**src/rtl/shifter_pkg.sv**
```systemverilog
// Shared definitions for the pipelined operand-2 shifter: shift types, IR class codes,
// IR field positions and the decoded-operand payload carried between pipeline stages.
package shifter_pkg;

  localparam int unsigned MAX_WIDTH = 64;
  localparam int unsigned AMT_W     = 8;

  localparam logic [1:0] SH_LSL = 2'b00;
  localparam logic [1:0] SH_LSR = 2'b01;
  localparam logic [1:0] SH_ASR = 2'b10;
  localparam logic [1:0] SH_ROR = 2'b11;

  localparam logic [2:0] CLS_REG = 3'b000;
  localparam logic [2:0] CLS_IMM = 3'b001;

  localparam int unsigned IR_CLS_HI  = 27;
  localparam int unsigned IR_CLS_LO  = 25;
  localparam int unsigned IR_AMT_HI  = 11;
  localparam int unsigned IR_AMT_LO  = 7;
  localparam int unsigned IR_TYPE_HI = 6;
  localparam int unsigned IR_TYPE_LO = 5;
  localparam int unsigned IR_REG_SH  = 4;
  localparam int unsigned IR_ROT_HI  = 11;
  localparam int unsigned IR_ROT_LO  = 8;
  localparam int unsigned IR_IMM_HI  = 7;

  // amt already has the "imm #0 means W" substitution applied by the decoder
  typedef struct packed {
    logic [MAX_WIDTH-1:0] val;
    logic [AMT_W-1:0]     amt;
    logic [1:0]           stype;
    logic                 imm_form;
    logic                 rrx;
    logic                 bypass;
  } dec_op_t;

endpackage

```
**src/rtl/shift_core.sv**
```systemverilog
// Combinational log2(WIDTH)-level barrel shifter with shifter carry-out.
// LSL is done as a right shift of the bit-reversed operand so all types share one carry rule.
module shift_core
  import shifter_pkg::*;
#(
  parameter int unsigned WIDTH = 32
) (
  input  logic [WIDTH-1:0] val,
  input  logic [AMT_W-1:0] amt,
  input  logic [1:0]       stype,
  input  logic             rrx,
  input  logic             carry_in,
  output logic [WIDTH-1:0] data_c,
  output logic             carry_c
);

  localparam int unsigned      LOG2W     = $clog2(WIDTH);
  localparam logic [AMT_W-1:0] WIDTH_AMT = AMT_W'(WIDTH);
  localparam logic [WIDTH-1:0] ONES      = '1;

  logic [WIDTH-1:0] src;
  logic [WIDTH-1:0] shf;
  logic [WIDTH-1:0] shf_rev;
  logic [LOG2W-1:0] sh;
  logic             fill;
  logic             is_lsl;
  logic             is_asr;

  always_comb begin
    is_lsl = (stype == SH_LSL);
    is_asr = (stype == SH_ASR);
    sh     = amt[LOG2W-1:0];
    fill   = is_asr & val[WIDTH-1];
    src    = val;
    if (is_lsl) begin
      for (int unsigned i = 0; i < WIDTH; i++) src[i] = val[WIDTH-1-i];
    end
    shf = src;
    for (int unsigned k = 0; k < LOG2W; k++) begin
      if (sh[k]) begin
        if (stype == SH_ROR) shf = (shf >> (1 << k)) | (shf << (WIDTH - (1 << k)));
        else                 shf = (shf >> (1 << k)) | (fill ? ~(ONES >> (1 << k)) : '0);
      end
    end
    shf_rev = shf;
    for (int unsigned i = 0; i < WIDTH; i++) shf_rev[i] = shf[WIDTH-1-i];
  end

  // Range handling: amount 0 passes through, amounts at or beyond WIDTH saturate.
  always_comb begin
    data_c  = val;
    carry_c = carry_in;
    if (rrx) begin
      data_c  = {carry_in, val[WIDTH-1:1]};
      carry_c = val[0];
    end else if (amt != '0) begin
      if (stype == SH_ROR) begin
        data_c  = shf;
        carry_c = (sh == '0) ? val[WIDTH-1] : val[sh - LOG2W'(1)];
      end else if (amt < WIDTH_AMT) begin
        data_c  = is_lsl ? shf_rev : shf;
        carry_c = src[sh - LOG2W'(1)];
      end else if (amt == WIDTH_AMT) begin
        data_c  = is_asr ? {WIDTH{val[WIDTH-1]}} : '0;
        carry_c = is_lsl ? val[0] : val[WIDTH-1];
      end else begin
        data_c  = is_asr ? {WIDTH{val[WIDTH-1]}} : '0;
        carry_c = is_asr & val[WIDTH-1];
      end
    end
  end

endmodule

```
**src/rtl/pipelined_operand_shifter.sv**
```systemverilog
// Pipelined data-processing operand-2 shifter: IR decode, then barrel shift + carry, valid/ready both sides.
// Build option SHIFTER_RRX_EN: imm-form ROR #0 performs RRX instead of passing Rm through.
module pipelined_operand_shifter
  import shifter_pkg::*;
#(
  parameter int unsigned WIDTH  = 32,
  parameter int unsigned STAGES = 2
) (
  input  logic             clk,
  input  logic             reset,
  input  logic             in_valid,
  output logic             in_ready,
  input  logic [31:0]      in_ir,
  input  logic [WIDTH-1:0] in_rm,
  input  logic [WIDTH-1:0] in_rs,
  input  logic             in_carry,
  output logic             out_valid,
  input  logic             out_ready,
  output logic [WIDTH-1:0] out_data,
  output logic             out_carry,
  output logic             out_bypass
);

`ifdef SHIFTER_RRX_EN
  localparam bit RRX_EN = 1'b1;
`else
  localparam bit RRX_EN = 1'b0;
`endif

  localparam logic [AMT_W-1:0] WIDTH_AMT = AMT_W'(WIDTH);

  dec_op_t          dec_c;
  dec_op_t          core_op;
  logic             core_carry_in;
  logic             core_valid;
  logic             out_adv;
  logic [WIDTH-1:0] core_data_c;
  logic             core_carry_c;
  logic             unused_c;

  assign out_adv  = !out_valid || out_ready;
  assign unused_c = ^{in_ir[31:28], in_ir[24:12], in_rs, core_op};

  // Operand decode; non-shifter classes become a zero-amount passthrough flagged as bypass.
  always_comb begin
    dec_c     = '0;
    dec_c.val = MAX_WIDTH'(in_rm);
    if (in_ir[IR_CLS_HI:IR_CLS_LO] == CLS_REG) begin
      dec_c.stype = in_ir[IR_TYPE_HI:IR_TYPE_LO];
      if (in_ir[IR_REG_SH]) begin
        dec_c.amt = in_rs[AMT_W-1:0];
      end else begin
        dec_c.imm_form = 1'b1;
        dec_c.amt      = AMT_W'(in_ir[IR_AMT_HI:IR_AMT_LO]);
        if (in_ir[IR_AMT_HI:IR_AMT_LO] == 5'd0) begin
          if (dec_c.stype == SH_LSR || dec_c.stype == SH_ASR) dec_c.amt = WIDTH_AMT;
          else if (dec_c.stype == SH_ROR)                      dec_c.rrx = RRX_EN;
        end
      end
    end else if (in_ir[IR_CLS_HI:IR_CLS_LO] == CLS_IMM) begin
      dec_c.val   = MAX_WIDTH'(in_ir[IR_IMM_HI:0]);
      dec_c.amt   = {3'b000, in_ir[IR_ROT_HI:IR_ROT_LO], 1'b0};
      dec_c.stype = SH_ROR;
    end else begin
      dec_c.bypass = 1'b1;
    end
  end

  if (STAGES == 1) begin : g_one_stage
    assign core_op       = dec_c;
    assign core_carry_in = in_carry;
    assign core_valid    = in_valid;
    assign in_ready      = out_adv;
  end else begin : g_two_stage
    dec_op_t s1_op;
    logic    s1_carry;
    logic    s1_valid;

    always_ff @(posedge clk) begin
      if (reset) begin
        s1_valid <= 1'b0;
        s1_op    <= '0;
        s1_carry <= 1'b0;
      end else if (in_ready) begin
        s1_valid <= in_valid;
        if (in_valid) begin
          s1_op    <= dec_c;
          s1_carry <= in_carry;
        end
      end
    end

    assign in_ready      = !s1_valid || out_adv;
    assign core_op       = s1_op;
    assign core_carry_in = s1_carry;
    assign core_valid    = s1_valid;
  end

  shift_core #(.WIDTH(WIDTH)) u_core (
    .val      (core_op.val[WIDTH-1:0]),
    .amt      (core_op.amt),
    .stype    (core_op.stype),
    .rrx      (core_op.rrx),
    .carry_in (core_carry_in),
    .data_c   (core_data_c),
    .carry_c  (core_carry_c)
  );

  // Output stage: loads only when empty or drained, so a stalled result stays bit-stable.
  always_ff @(posedge clk) begin
    if (reset) begin
      out_valid  <= 1'b0;
      out_data   <= '0;
      out_carry  <= 1'b0;
      out_bypass <= 1'b0;
    end else if (out_adv) begin
      out_valid <= core_valid;
      if (core_valid) begin
        out_data   <= core_data_c;
        out_carry  <= core_carry_c;
        out_bypass <= core_op.bypass;
      end
    end
  end

endmodule
```
**config.mk**
```make
export PLATFORM = ihp-sg13g2
export DESIGN_NAME = pipelined_operand_shifter
export DESIGN_NICKNAME = d
export VERILOG_FILES = /design/src/rtl/shifter_pkg.sv /design/src/rtl/shift_core.sv /design/src/rtl/pipelined_operand_shifter.sv
export SDC_FILE = /design/constraint.sdc
export NUM_CORES = 1
export LEC_CHECK = 0
export BUFFER_PORTS_ARGS = -buffer_cell sg13g2_buf_2
export CAP_MARGIN = 20
export CORE_MARGIN = 24
export CORE_UTILIZATION = 55
export DETAILED_ROUTE_END_ITERATION = 10
export GPL_TIMING_DRIVEN = 0
export PLACE_DENSITY = 0.85
export SYNTH_ARGS = -nofsm -noshare
export SYNTH_HDL_FRONTEND = slang
export SYNTH_SLANG_ARGS = --single-unit
```
**constraint.sdc**
```tcl
create_clock -name clk -period 1.8 [get_ports clk]
set_input_delay 0.09 -clock clk [delete_from_list [all_inputs] [get_ports clk]]
set_output_delay 0.09 -clock clk [all_outputs]
set_load 0.01 [all_outputs]
```
==> impl_metrics.csv, run 1 <==
group,metric,value,unit
cells_and_area,syn_to_final_growth,37.18,%
sta,slew_viol_final,0,
sta,drv_fanout,1,
synthesis,ys_top_cells_by_area,"dfrbpq_1, mux4_1, mux2_1, nand2_1, a21oi_1",
min_path,worstHoldPathCells,3,
status,violations,"fanout limit, setup timing",
synthesis,yosysSeqAreaShare,26.38,%
setup_path,crit_required,1.96,ns
global_routing,grt_max_degree,17,
cts,clk_latency,0.31,ns
global_routing,track_usage,13.85,%
sta,post-route-min-period,2.052,ns
setup_path,worstPathMaxFanout,8,
sta,finClkSkew,0.008288,ns
setup_path,r2r_start,"core_op[6]$_SDFFE_PP0P_",
pwr,p_total,5906,uW
synthesis,yosysTopAreaCell,"dfrbpq_1",
floorplan,start_util,57.00,%
routing,dr.pass1.iters,8,
sta,fmax,487.4,MHz
setup_path,path_class,"reg -> reg",
global_routing,grtUsagemetal3,20.55,%
synthesis,synth_top_area_share,26.38,%
global_routing,grt_overflow_total,0,
job,drv_cap,0,
synthesis,synth-seq-cells,80,
cts,ctsLongestPathBuffers,2,
synthesis,syn_area_per_cell,15.87,um2
floorplan,num_io_pins,137,
place,dp_hpwl,35.01,mm
synthesis,syn_inst,936,
min_path,hold-path-endpoint,"out_valid$_SDFFE_PP0P_",
sta,timing.final.crit_share,114.0,%
synthesis,synth.distinct_cells,35,
place,dp_slack,-1.105,ns
synthesis,ys.flop_type,"dfrbpq_1",
setup_path,arrival,2.21,ns
status,status,"finished, violations left",
routing,avgRoutedWirePerCell,39.11,um
synthesis,yosysMostFrequentCell,"nand2_1",
place,gp_congestion,0.5799,
routing,drt-initial-drc-count,1529,
pwr,power.density,289.8,nW/um2
routing,wl,53.34,mm
cells_and_area,drive_gt1_share,20.82,%
cells_and_area,diodes,0,
setup_path,reg2regPathDepth,15,
synthesis,ys.warnings.count,1,
routing,drc_errors,0,
global_routing,use_metal2,33.32,%
setup_path,timing.rr.end,"out_carry$_SDFFE_PP0P_",
cts,cts_tree,"done",
cells_and_area,num-nets-final,1467,
routing,postRouteAntennaNets,0,
sta,rsz0062_at_grt,"yes",
synthesis,synth_common_cells,"nand2_1, buf_1, nor2_1, mux4_1, dfrbpq_1",
setup_path,rrSetupSlack,-0.25,ns
setup_path,cp-start-kind,"flip-flop",
global_routing,grt_pass1_wl,70.50,mm
sta,final-setup-viol-count,21,
floorplan,die_h,212.3,um
global_routing,grt_util_metal4,2.984,%
sta,worst-slew-pin-transition,0.4099,ns
min_path,hold_path_class,"in -> reg",
floorplan,row_count,42,
min_path,hold_start,"out_ready",
setup_path,end_kind,"flip-flop",
global_routing,grt-busiest-layer,"Metal2",
routing,metal2_length,21.39,mm
routing,num_vias,10454,
sta,hold_viol,0,
cts,path_clk_slew,0.03,ns
cts,clock_tree.root_cell,"buf_8",
floorplan,dieArea,45090,um2
floorplan,core,26060,um2
sta,slew_headroom,83.65,%
global_routing,first_global_vias,9187,
global_routing,grt_antenna_before_repair,0,
cts,clock_sink_count,80,
place,place.port_buffers,94,
floorplan,taps,0,
routing,viasPerCell,7.664,
cts,cts_buffers,17,
sta,setup_ws,-0.2516,ns
floorplan,die_width,212.3,um
routing,wl_metal4,9.998,mm
synthesis,mappedNetlistArea,14850,um2
pwr,leakage,0.5588,uW
pwr,peakVddDrop,6.476,mV
routing,dr_wl_metal3,21.26,mm
cts,htreeDepth,4,
[layout by cell type, fill, tap and decap left out, types with 4 or more instances in the layout]
master | synthesis | layout
or2_1 | 13 | 13
nor2_1 | 89 | 80
a21oi_1 | 76 | 67
dfrbpq_1 | 80 | 77
nand3_1 | 40 | 40
inv_1 | 14 | 13
xnor2_1 | 5 | 5
buf_8 | 5 | 28
buf_4 | 10 | 20
nand2_1 | 102 | 97
mux2_2 | 0 | 7
a22oi_1 | 21 | 21
o21ai_1 | 67 | 67
or3_1 | 6 | 6
buf_1 | 90 | 211
nor3_1 | 20 | 17
a221oi_1 | 28 | 28
and2_1 | 10 | 10
nor2b_1 | 9 | 8
nand4_1 | 7 | 7
nand3b_1 | 4 | 4
buf_16 | 1 | 35
nor4_1 | 8 | 5
a21o_1 | 20 | 20
nor2_2 | 2 | 11
mux4_1 | 84 | 84
a21oi_2 | 0 | 9
buf_2 | 20 | 154
nor4_2 | 1 | 4
dlygate4sd3_1 | 0 | 27
nand2_2 | 0 | 5
nand2b_1 | 14 | 14
tiehi | 1 | 80
mux2_1 | 78 | 71
or4_1 | 5 | 5
[sequential cells by signal, indices dropped and copies added, names as in the netlist]
register	cells
core_carry_in	1
core_valid	1
out_bypass	1
out_data	32
core_op	43
out_valid	1
out_carry	1
[logic make-up (layout without fill, tap and decap cells)]
kind of cell / count (synthesis) / in the layout / share of synthesized area (%)
AOI/OAI and AO/OA: 212 / 212 / 14.71
DFF: 80 / 80 / 26.38
and+or+nand+nor: 334 / 334 / 18.88
muxes: 162 / 162 / 31.08
other: 1 / 80 / 0.04886
xor gates and xnor gates: 5 / 5 / 0.4886
buffers and inverters: 142 / 491 / 8.404
[critical path: stages (launching register included)]
cell and delay, ns:
dfrbpq_2 0.22, buf_8 0.09, buf_8 0.07, buf_16 0.08, buf_16 0.08, buf_16 0.08
buf_16 0.07, buf_16 0.08, a22oi_1 0.09, o21ai_1 0.12, a221oi_1 0.29, o21ai_1 0.14
a221oi_1 0.18, buf_2 0.16, nor2_2 0.03, a221oi_1 0.12
[area by class of cell]
type / count / area (um2)
Multi-Input combinational cell: 713 / 9850
Sequential cell: 80 / 3925
Tie cell: 80 / 580.6
Fill cell: 934 / 5685
Timing Repair Buffer: 336 / 3769
Inverter: 16 / 114.3
Buffer: 122 / 1390
Clock buffer: 17 / 749.3
[metal layers]
metal | vias up | part of all wire [%]
Metal5 | - | 1.3
Metal2 | 4759 | 40
Metal3 | 1206 | 40
Metal4 | 109 | 19
Metal1 | 4380 | -
[repair_timing]
| action | in CTS | in global routing |
|---|---|---|
| pin swaps | 22 | 59 |
| endpoints found under the hold margin | 27 | 0 |
| setup buffers | 24 | 83 |
| setup endpoints to repair | 34 | 32 |
| hold buffers | 27 | 0 |
| resized for setup | 111 | 108 |
[worst max path at each step]
stage                             from                        end
4_1_cts        core_op[6]$_SDFFE_PP0P_     out_carry$_SDFFE_PP0P_
2_1_floorplan  core_op[3]$_SDFFE_PP0P_  out_data[23]$_SDFFE_PP0P_
5_1_grt        core_op[6]$_SDFFE_PP0P_     out_carry$_SDFFE_PP0P_
6_report       core_op[6]$_SDFFE_PP0P_     out_carry$_SDFFE_PP0P_
3_5_place_dp   core_op[6]$_SDFFE_PP0P_     out_carry$_SDFFE_PP0P_
3_3_place_gp   core_op[5]$_SDFFE_PP0P_     out_carry$_SDFFE_PP0P_
[metrics by stage]
stage	util, %	area, um2	hold slack, ns	setup TNS (ns)	std cells
floorplan	-	15430	0.1933	0	1015
global placement	62.47	16280	0.2653	-1.064	1109
detailed placement	65.50	17070	0.2694	-27.45	1218
CTS	73.23	19090	0.009107	-0.02118	1285
global route	78.19	20380	0.01432	-2.507	1364
finish	78.19	20380	0.03981	-1.001	1364
[power breakdown]
part	internal (uW)	switching, uW	total, uW
clock	1330	616	1950
combinational	669	745	1410
sequential	2520	27.1	2540
Note: power is estimated with default switching activity, not from simulation.
==> run 2, diff against run 1 <==
SETUP_SLACK_MARGIN = 0.15   (was not set)
==> impl_metrics.csv, run 2 (synthesized netlist as in run 1, its figures left out) <==
group,metric,value,unit
cells_and_area,num-nets-final,1491,
cells_and_area,syn_to_final_growth,41.36,%
sta,drv_fanout,1,
cells_and_area,final_util,80.57,%
global_routing,grt_pass1_wl,76.38,mm
global_routing,grt_antenna_before_repair,0,
sta,slew_viol_final,0,
routing,viasPerCell,7.993,
global_routing,grt-busiest-layer,"Metal2",
sta,timing.hold.ws,0.03767,ns
floorplan,die_width,212.3,um
cts,cts_tree,"done",
floorplan,num_io_pins,137,
routing,num_vias,11094,
floorplan,taps,0,
cells_and_area,layout_commonest_cell,"buf_1",
status,violations,"fanout limit, setup timing",
global_routing,grt_max_degree,17,
status,status,"finished, violations left",
min_path,hold_path_class,"in -> reg",
cells_and_area,diodes,0,
setup_path,critPathMaxStageDelay,0.33,ns
sta,final-setup-viol-count,31,
setup_path,path_class,"reg -> reg",
cts,cts_buffers,17,
global_routing,track_usage,15.21,%
cts,clk_latency,0.31,ns
floorplan,dieArea,45090,um2
sta,worst-slew-pin-transition,0.4227,ns
setup_path,worstPathMaxFanout,4,
floorplan,row_count,42,
sta,post-route-min-period,2.054,ns
cells_and_area,drive_gt1_share,22.62,%
cells_and_area,nFillCells,841,
job,drv_cap,0,
sta,finClkSkew,0.009148,ns
floorplan,core,26060,um2
sta,setup_ws,-0.2541,ns
sta,timing.final.crit_share,114.1,%
sta,rsz0062_at_grt,"yes",
cts,htreeDepth,4,
pwr,leakage,0.5450,uW
routing,dr.pass1.iters,7,
floorplan,die_h,212.3,um
cts,clock_sink_count,80,
setup_path,cp_top_family,"simple AND/OR/NAND/NOR gates",
pwr,power.density,286.6,nW/um2
sta,hold_viol,0,
setup_path,end_kind,"flip-flop",
setup_path,crit_path_top_delay_cell,"xnor2_1",
sta,slew_headroom,83.14,%
setup_path,cp-start-kind,"flip-flop",
place,dp_hpwl,35.01,mm
global_routing,grt_overflow_total,0,
place,gp_congestion,0.5799,
setup_path,cp_common_cell,"buf_1",
routing,drt-initial-drc-count,1557,
setup_path,arrival,2.22,ns
routing,drc_errors,0,
routing,postRouteAntennaNets,0,
cts,ctsLongestPathBuffers,2,
global_routing,use_metal2,35.85,%
setup_path,crit_required,1.97,ns
global_routing,grt_util_metal4,5.025,%
routing,wl,58.50,mm
sta,fmax,486.8,MHz
setup_path,cp.buffers_inverters,3,
global_routing,first_global_vias,9813,
setup_path,worstPathCellList,"buf_8 > buf_1 > or2_1 > buf_1 > nor2_1 > xnor2_1 > mux4_1 > a21o_1 > a21oi_1 > or4_1 > a221oi_1",
place,place.port_buffers,94,
floorplan,start_util,57.00,%
global_routing,grtUsagemetal3,21.94,%
routing,avgRoutedWirePerCell,42.15,um
pwr,peakVddDrop,3.847,mV
cts,clock_tree.root_cell,"buf_8",
cts,path_clk_slew,0.03,ns
cells_and_area,layout_common_cells,"buf_1, buf_2, nand2_1",
cells_and_area,largest_register_ff_count,43,
[run 2: changes by cell type in the layout (fill, tap and decap cells not counted), sizes merged]
cell  before  now
buf      448  472
[run 2: power breakdown]
group / internal (uW) / switching (uW)
Combinational: 713 / 800
Sequential: 2520 / 28.5
Clock: 1330 / 627
[run 2: area by class of cell]
cell class / instances / area (um2) / area share, %
plain buffers: 126 / 1566 / 7.457
clock buffers: 17 / 749.3 / 3.569
inverters: 16 / 114.3 / 0.5444
multi-input cells: 713 / 9923 / 47.26
flip-flops and latches: 80 / 3926 / 18.70
tie cells: 80 / 580.6 / 2.765
repair buffers: 356 / 4139 / 19.71
[run 2: path summary, 6_finish.rpt]
kind,startpoint,slack [ns],cells past startpoint,end
max reg2reg,core_op[5]$_SDFFE_PP0P_,-0.25,11,out_carry$_SDFFE_PP0P_
min,out_ready,0.04,3,out_valid$_SDFFE_PP0P_
min reg2reg,out_data[7]$_SDFFE_PP0P_,0.28,2,out_data[7]$_SDFFE_PP0P_
max,core_op[5]$_SDFFE_PP0P_,-0.25,11,out_carry$_SDFFE_PP0P_
[run 2: stage by stage]
step                cells  setup slack [ns]  power (uW)  area, um2  TNS, ns
finish               1388           -0.2541        6019      21000   -2.746
global route         1388           -0.1985        6156      21000   -3.538
CTS                  1338           0.03383        5781      20260        0
detailed placement   1218            -1.105        3648      17070   -27.45
global placement     1109           -0.1232        3560      16280   -1.064
floorplan            1015            0.2375        3291      15430        0
[run 2: routing by layer]
layer | up-vias | wire length [um]
Metal1 | 4421 | -
Metal2 | 5031 | 22180
Metal3 | 1473 | 22470
Metal4 | 169 | 12890
Metal5 | - | 961
[run 2: repair_timing]
| item | 4_1_cts | 5_1_grt |
|---|---|---|
| hold buffers | 27 | 0 |
| pin swaps | 70 | 55 |
| endpoints found under the setup margin | 35 | 41 |
| hold endpoints to repair | 27 | 0 |
| resized for setup | 200 | 65 |
| setup buffers | 76 | 50 |
[run 2: worst register-to-register path, stage delays in order (launching register included)]
cell	delay [ns]
dfrbpq_2	0.19
buf_8	0.09
buf_1	0.08
or2_1	0.11
buf_1	0.14
nor2_1	0.27
xnor2_1	0.33
mux4_1	0.16
a21o_1	0.12
a21oi_1	0.04
or4_1	0.23
a221oi_1	0.14
==> run 3, diff against run 2 <==
ABC_AREA = 1   (was not set)
PLACE_DENSITY = 0.86   (was 0.85)
==> impl_metrics.csv, run 3 <==
group,metric,value,unit
sta,timing.hold.ws,0.009478,ns
setup_path,crit_path_top_delay_cell,"dfrbpq_2",
synthesis,synth_common_cells,"nand2_1, nand3_1, a21oi_1, dfrbpq_1",
cts,cts_buffers,17,
min_path,worstHoldPathCells,3,
cts,htreeDepth,4,
sta,post-route-min-period,2.013,ns
floorplan,num_io_pins,137,
place,place.port_buffers,93,
setup_path,path_class,"reg -> reg",
cells_and_area,layout_commonest_cell,"nand3_1",
routing,metal2_length,20.03,mm
pwr,leakage,0.5474,uW
place,dp_hpwl,35.16,mm
synthesis,ys.flop_type,"dfrbpq_1",
routing,viasPerCell,7.108,
floorplan,row_count,41,
global_routing,grt_pass1_wl,71.19,mm
routing,avgRoutedWirePerCell,31.92,um
synthesis,yosysSeqAreaShare,28.24,%
global_routing,track_usage,14.62,%
setup_path,critPathMaxStageDelay,0.20,ns
setup_path,end_kind,"flip-flop",
synthesis,synth-seq-cells,80,
synthesis,yosysTopAreaCell,"dfrbpq_1",
cells_and_area,drive_gt1_share,26.82,%
place,dp_slack,-0.5557,ns
routing,drt-initial-drc-count,1464,
floorplan,core,24550,um2
cells_and_area,syn_to_final_growth,33.29,%
place,gp_congestion,0.5823,
sta,rsz0062_at_grt,"yes",
routing,wl,50.12,mm
synthesis,synth.distinct_cells,33,
routing,drc_errors,0,
sta,final-setup-viol-count,33,
synthesis,ys.warnings.count,1,
floorplan,taps,0,
pwr,power.density,354.9,nW/um2
job,drv_cap,0,
global_routing,first_global_vias,10123,
floorplan,start_util,56.54,%
cells_and_area,diodes,0,
sta,setup_ws,-0.2134,ns
status,status,"finished, violations left",
pwr,peakVddDrop,32.01,mV
global_routing,grt_max_degree,17,
routing,dr.pass1.iters,5,
setup_path,worstPathCellList,"nor2_2 > buf_8 > buf_16 > buf_16 > buf_16 > o21ai_1 > buf_2 > buf_1 > nand2_2 > nand3_1 > nand3_1 > nand3_1 > nand3_1 > nand2_2 > o21ai_1 > nand2_2 > nand2_2 > a21oi_2",
setup_path,cp-start-kind,"flip-flop",
setup_path,arrival,2.19,ns
setup_path,crit_required,1.98,ns
cts,clock_tree.root_cell,"buf_8",
cells_and_area,num-nets-final,1673,
floorplan,die_width,206.9,um
sta,timing.final.crit_share,111.9,%
global_routing,grt_antenna_before_repair,0,
cells_and_area,layout_common_cells,"nand3_1, nand2_1, nand2_2",
routing,num_vias,11160,
sta,drv_fanout,1,
sta,hold_viol,0,
cells_and_area,largest_register_ff_count,43,
setup_path,worstSetupPathDepth,18,
global_routing,grt_overflow_total,0,
sta,slew_headroom,88.19,%
sta,finClkSkew,0.01704,ns
setup_path,cp_top_family,"simple AND/OR/NAND/NOR gates",
setup_path,cp.buffers_inverters,6,
synthesis,ys_top_cells_by_area,"dfrbpq_1, nand3_1, nand2_1, a21oi_1, nand2_2",
synthesis,syn_inst,1211,
min_path,hold_path_class,"in -> reg",
synthesis,mappedNetlistArea,13880,um2
pwr,p_total,6566,uW
sta,worst-slew-pin-transition,0.2962,ns
synthesis,syn_area_per_cell,11.46,um2
cts,ctsLongestPathBuffers,2,
cts,clock_sink_count,80,
sta,fmax,496.7,MHz
routing,dr_wl_metal3,20.87,mm
routing,postRouteAntennaNets,0,
synthesis,yosysMostFrequentCell,"nand2_1",
cts,path_clk_slew,0.03,ns
cts,cts_tree,"done",
setup_path,worstPathMaxFanout,7,
cts,clk_latency,0.31,ns
synthesis,synth_top_area_share,28.24,%
setup_path,reg2regPathDepth,18,
routing,wl_metal4,8.095,mm
floorplan,dieArea,42790,um2
floorplan,die_h,206.9,um
status,violations,"fanout limit, setup timing",
sta,slew_viol_final,0,
run 3: cell count changes after synthesis, moves of 13 or more:
cell,change
a21o_1,-17
nand2_1,+237
buf_1,-51
a21oi_2,+17
or2_1,-13
o21ai_1,-41
nand2_2,+50
mux2_1,-74
inv_1,+38
nand3_1,+273
a221oi_1,-19
mux4_1,-84
nor2_1,-37
run 3: kinds of logic (layout without fill, tap and decap cells):
kind of cell | count (synthesis) | count (layout) | synth area share [%]
flip-flops | 80 | 80 | 28.24
AO/OA/AOI/OAI | 162 | 162 | 11.93
other | 1 | 80 | 0.05229
AND/OR/NAND/NOR | 813 | 813 | 49.00
multiplexers | 4 | 4 | 0.5229
XOR/XNOR | 3 | 3 | 0.3137
buffers and inverters | 148 | 428 | 9.948
run 3: power breakdown:
part,switching [uW],internal [uW]
Sequential,60.6,2550
Combinational,1270,754
Clock,603,1330
run 3: per-stage QoR:
step	TNS [ns]	util [%]	instance area, um2	instances
2_1_floorplan	0	-	14450	1290
4_1_cts	-0.09295	73.53	18050	1553
5_1_grt	-6.221	75.37	18500	1570
3_3_place_gp	0	62.31	15300	1383
3_5_place_dp	-15.42	64.83	15910	1468
6_report	-5.147	75.37	18500	1570
run 3: worst register-to-register path: stages (launching register included):
cell	delay [ns]
dfrbpq_2	0.20
nor2_2	0.09
buf_8	0.10
buf_16	0.07
buf_16	0.07
buf_16	0.07
o21ai_1	0.06
buf_2	0.10
buf_1	0.09
nand2_2	0.05
nand3_1	0.16
nand3_1	0.13
nand3_1	0.14
nand3_1	0.08
nand2_2	0.10
o21ai_1	0.16
nand2_2	0.09
nand2_2	0.06
a21oi_2	0.06
run 3: final cells by class:
type | count | area (um2)
clock buffer | 17 | 749.3
timing repair buffer | 263 | 2752
tie | 80 | 580.6
buffer | 89 | 1076
multi-input combinational | 982 | 9074
inverter | 59 | 344.7
sequential | 80 | 3925
fill | 1003 | 6047
run 3: worst paths after layout:
kind	start	endpoint	slack [ns]
min reg2reg	out_bypass$_SDFFE_PP0P_	out_bypass$_SDFFE_PP0P_	0.30
min	in_rm[9]	core_op[22]$_SDFFE_PP0P_	0.009
max	core_op[3]$_SDFFE_PP0P_	out_data[30]$_SDFFE_PP0P_	-0.21
max reg2reg	core_op[3]$_SDFFE_PP0P_	out_data[30]$_SDFFE_PP0P_	-0.21
run 3: repair_timing:
| item | 4_1_cts | 5_1_grt |
|---|---|---|
| endpoints found under the setup margin | 33 | 47 |
| setup buffers | 46 | 17 |
| pin swaps | 100 | 60 |
| gates resized for setup | 130 | 78 |
| hold endpoints to repair | 22 | 0 |
| hold buffers | 22 | 0 |
run 3: metal layers:
layer / track usage [%] / up-vias / part of all wire (%)
Metal1: - / 4783 / -
Metal2: 33.48 / 4936 / 40
Metal3: 23.47 / 1276 / 42
Metal4: 2.581 / 165 / 16
Metal5: 0.2225 / - / 2.2
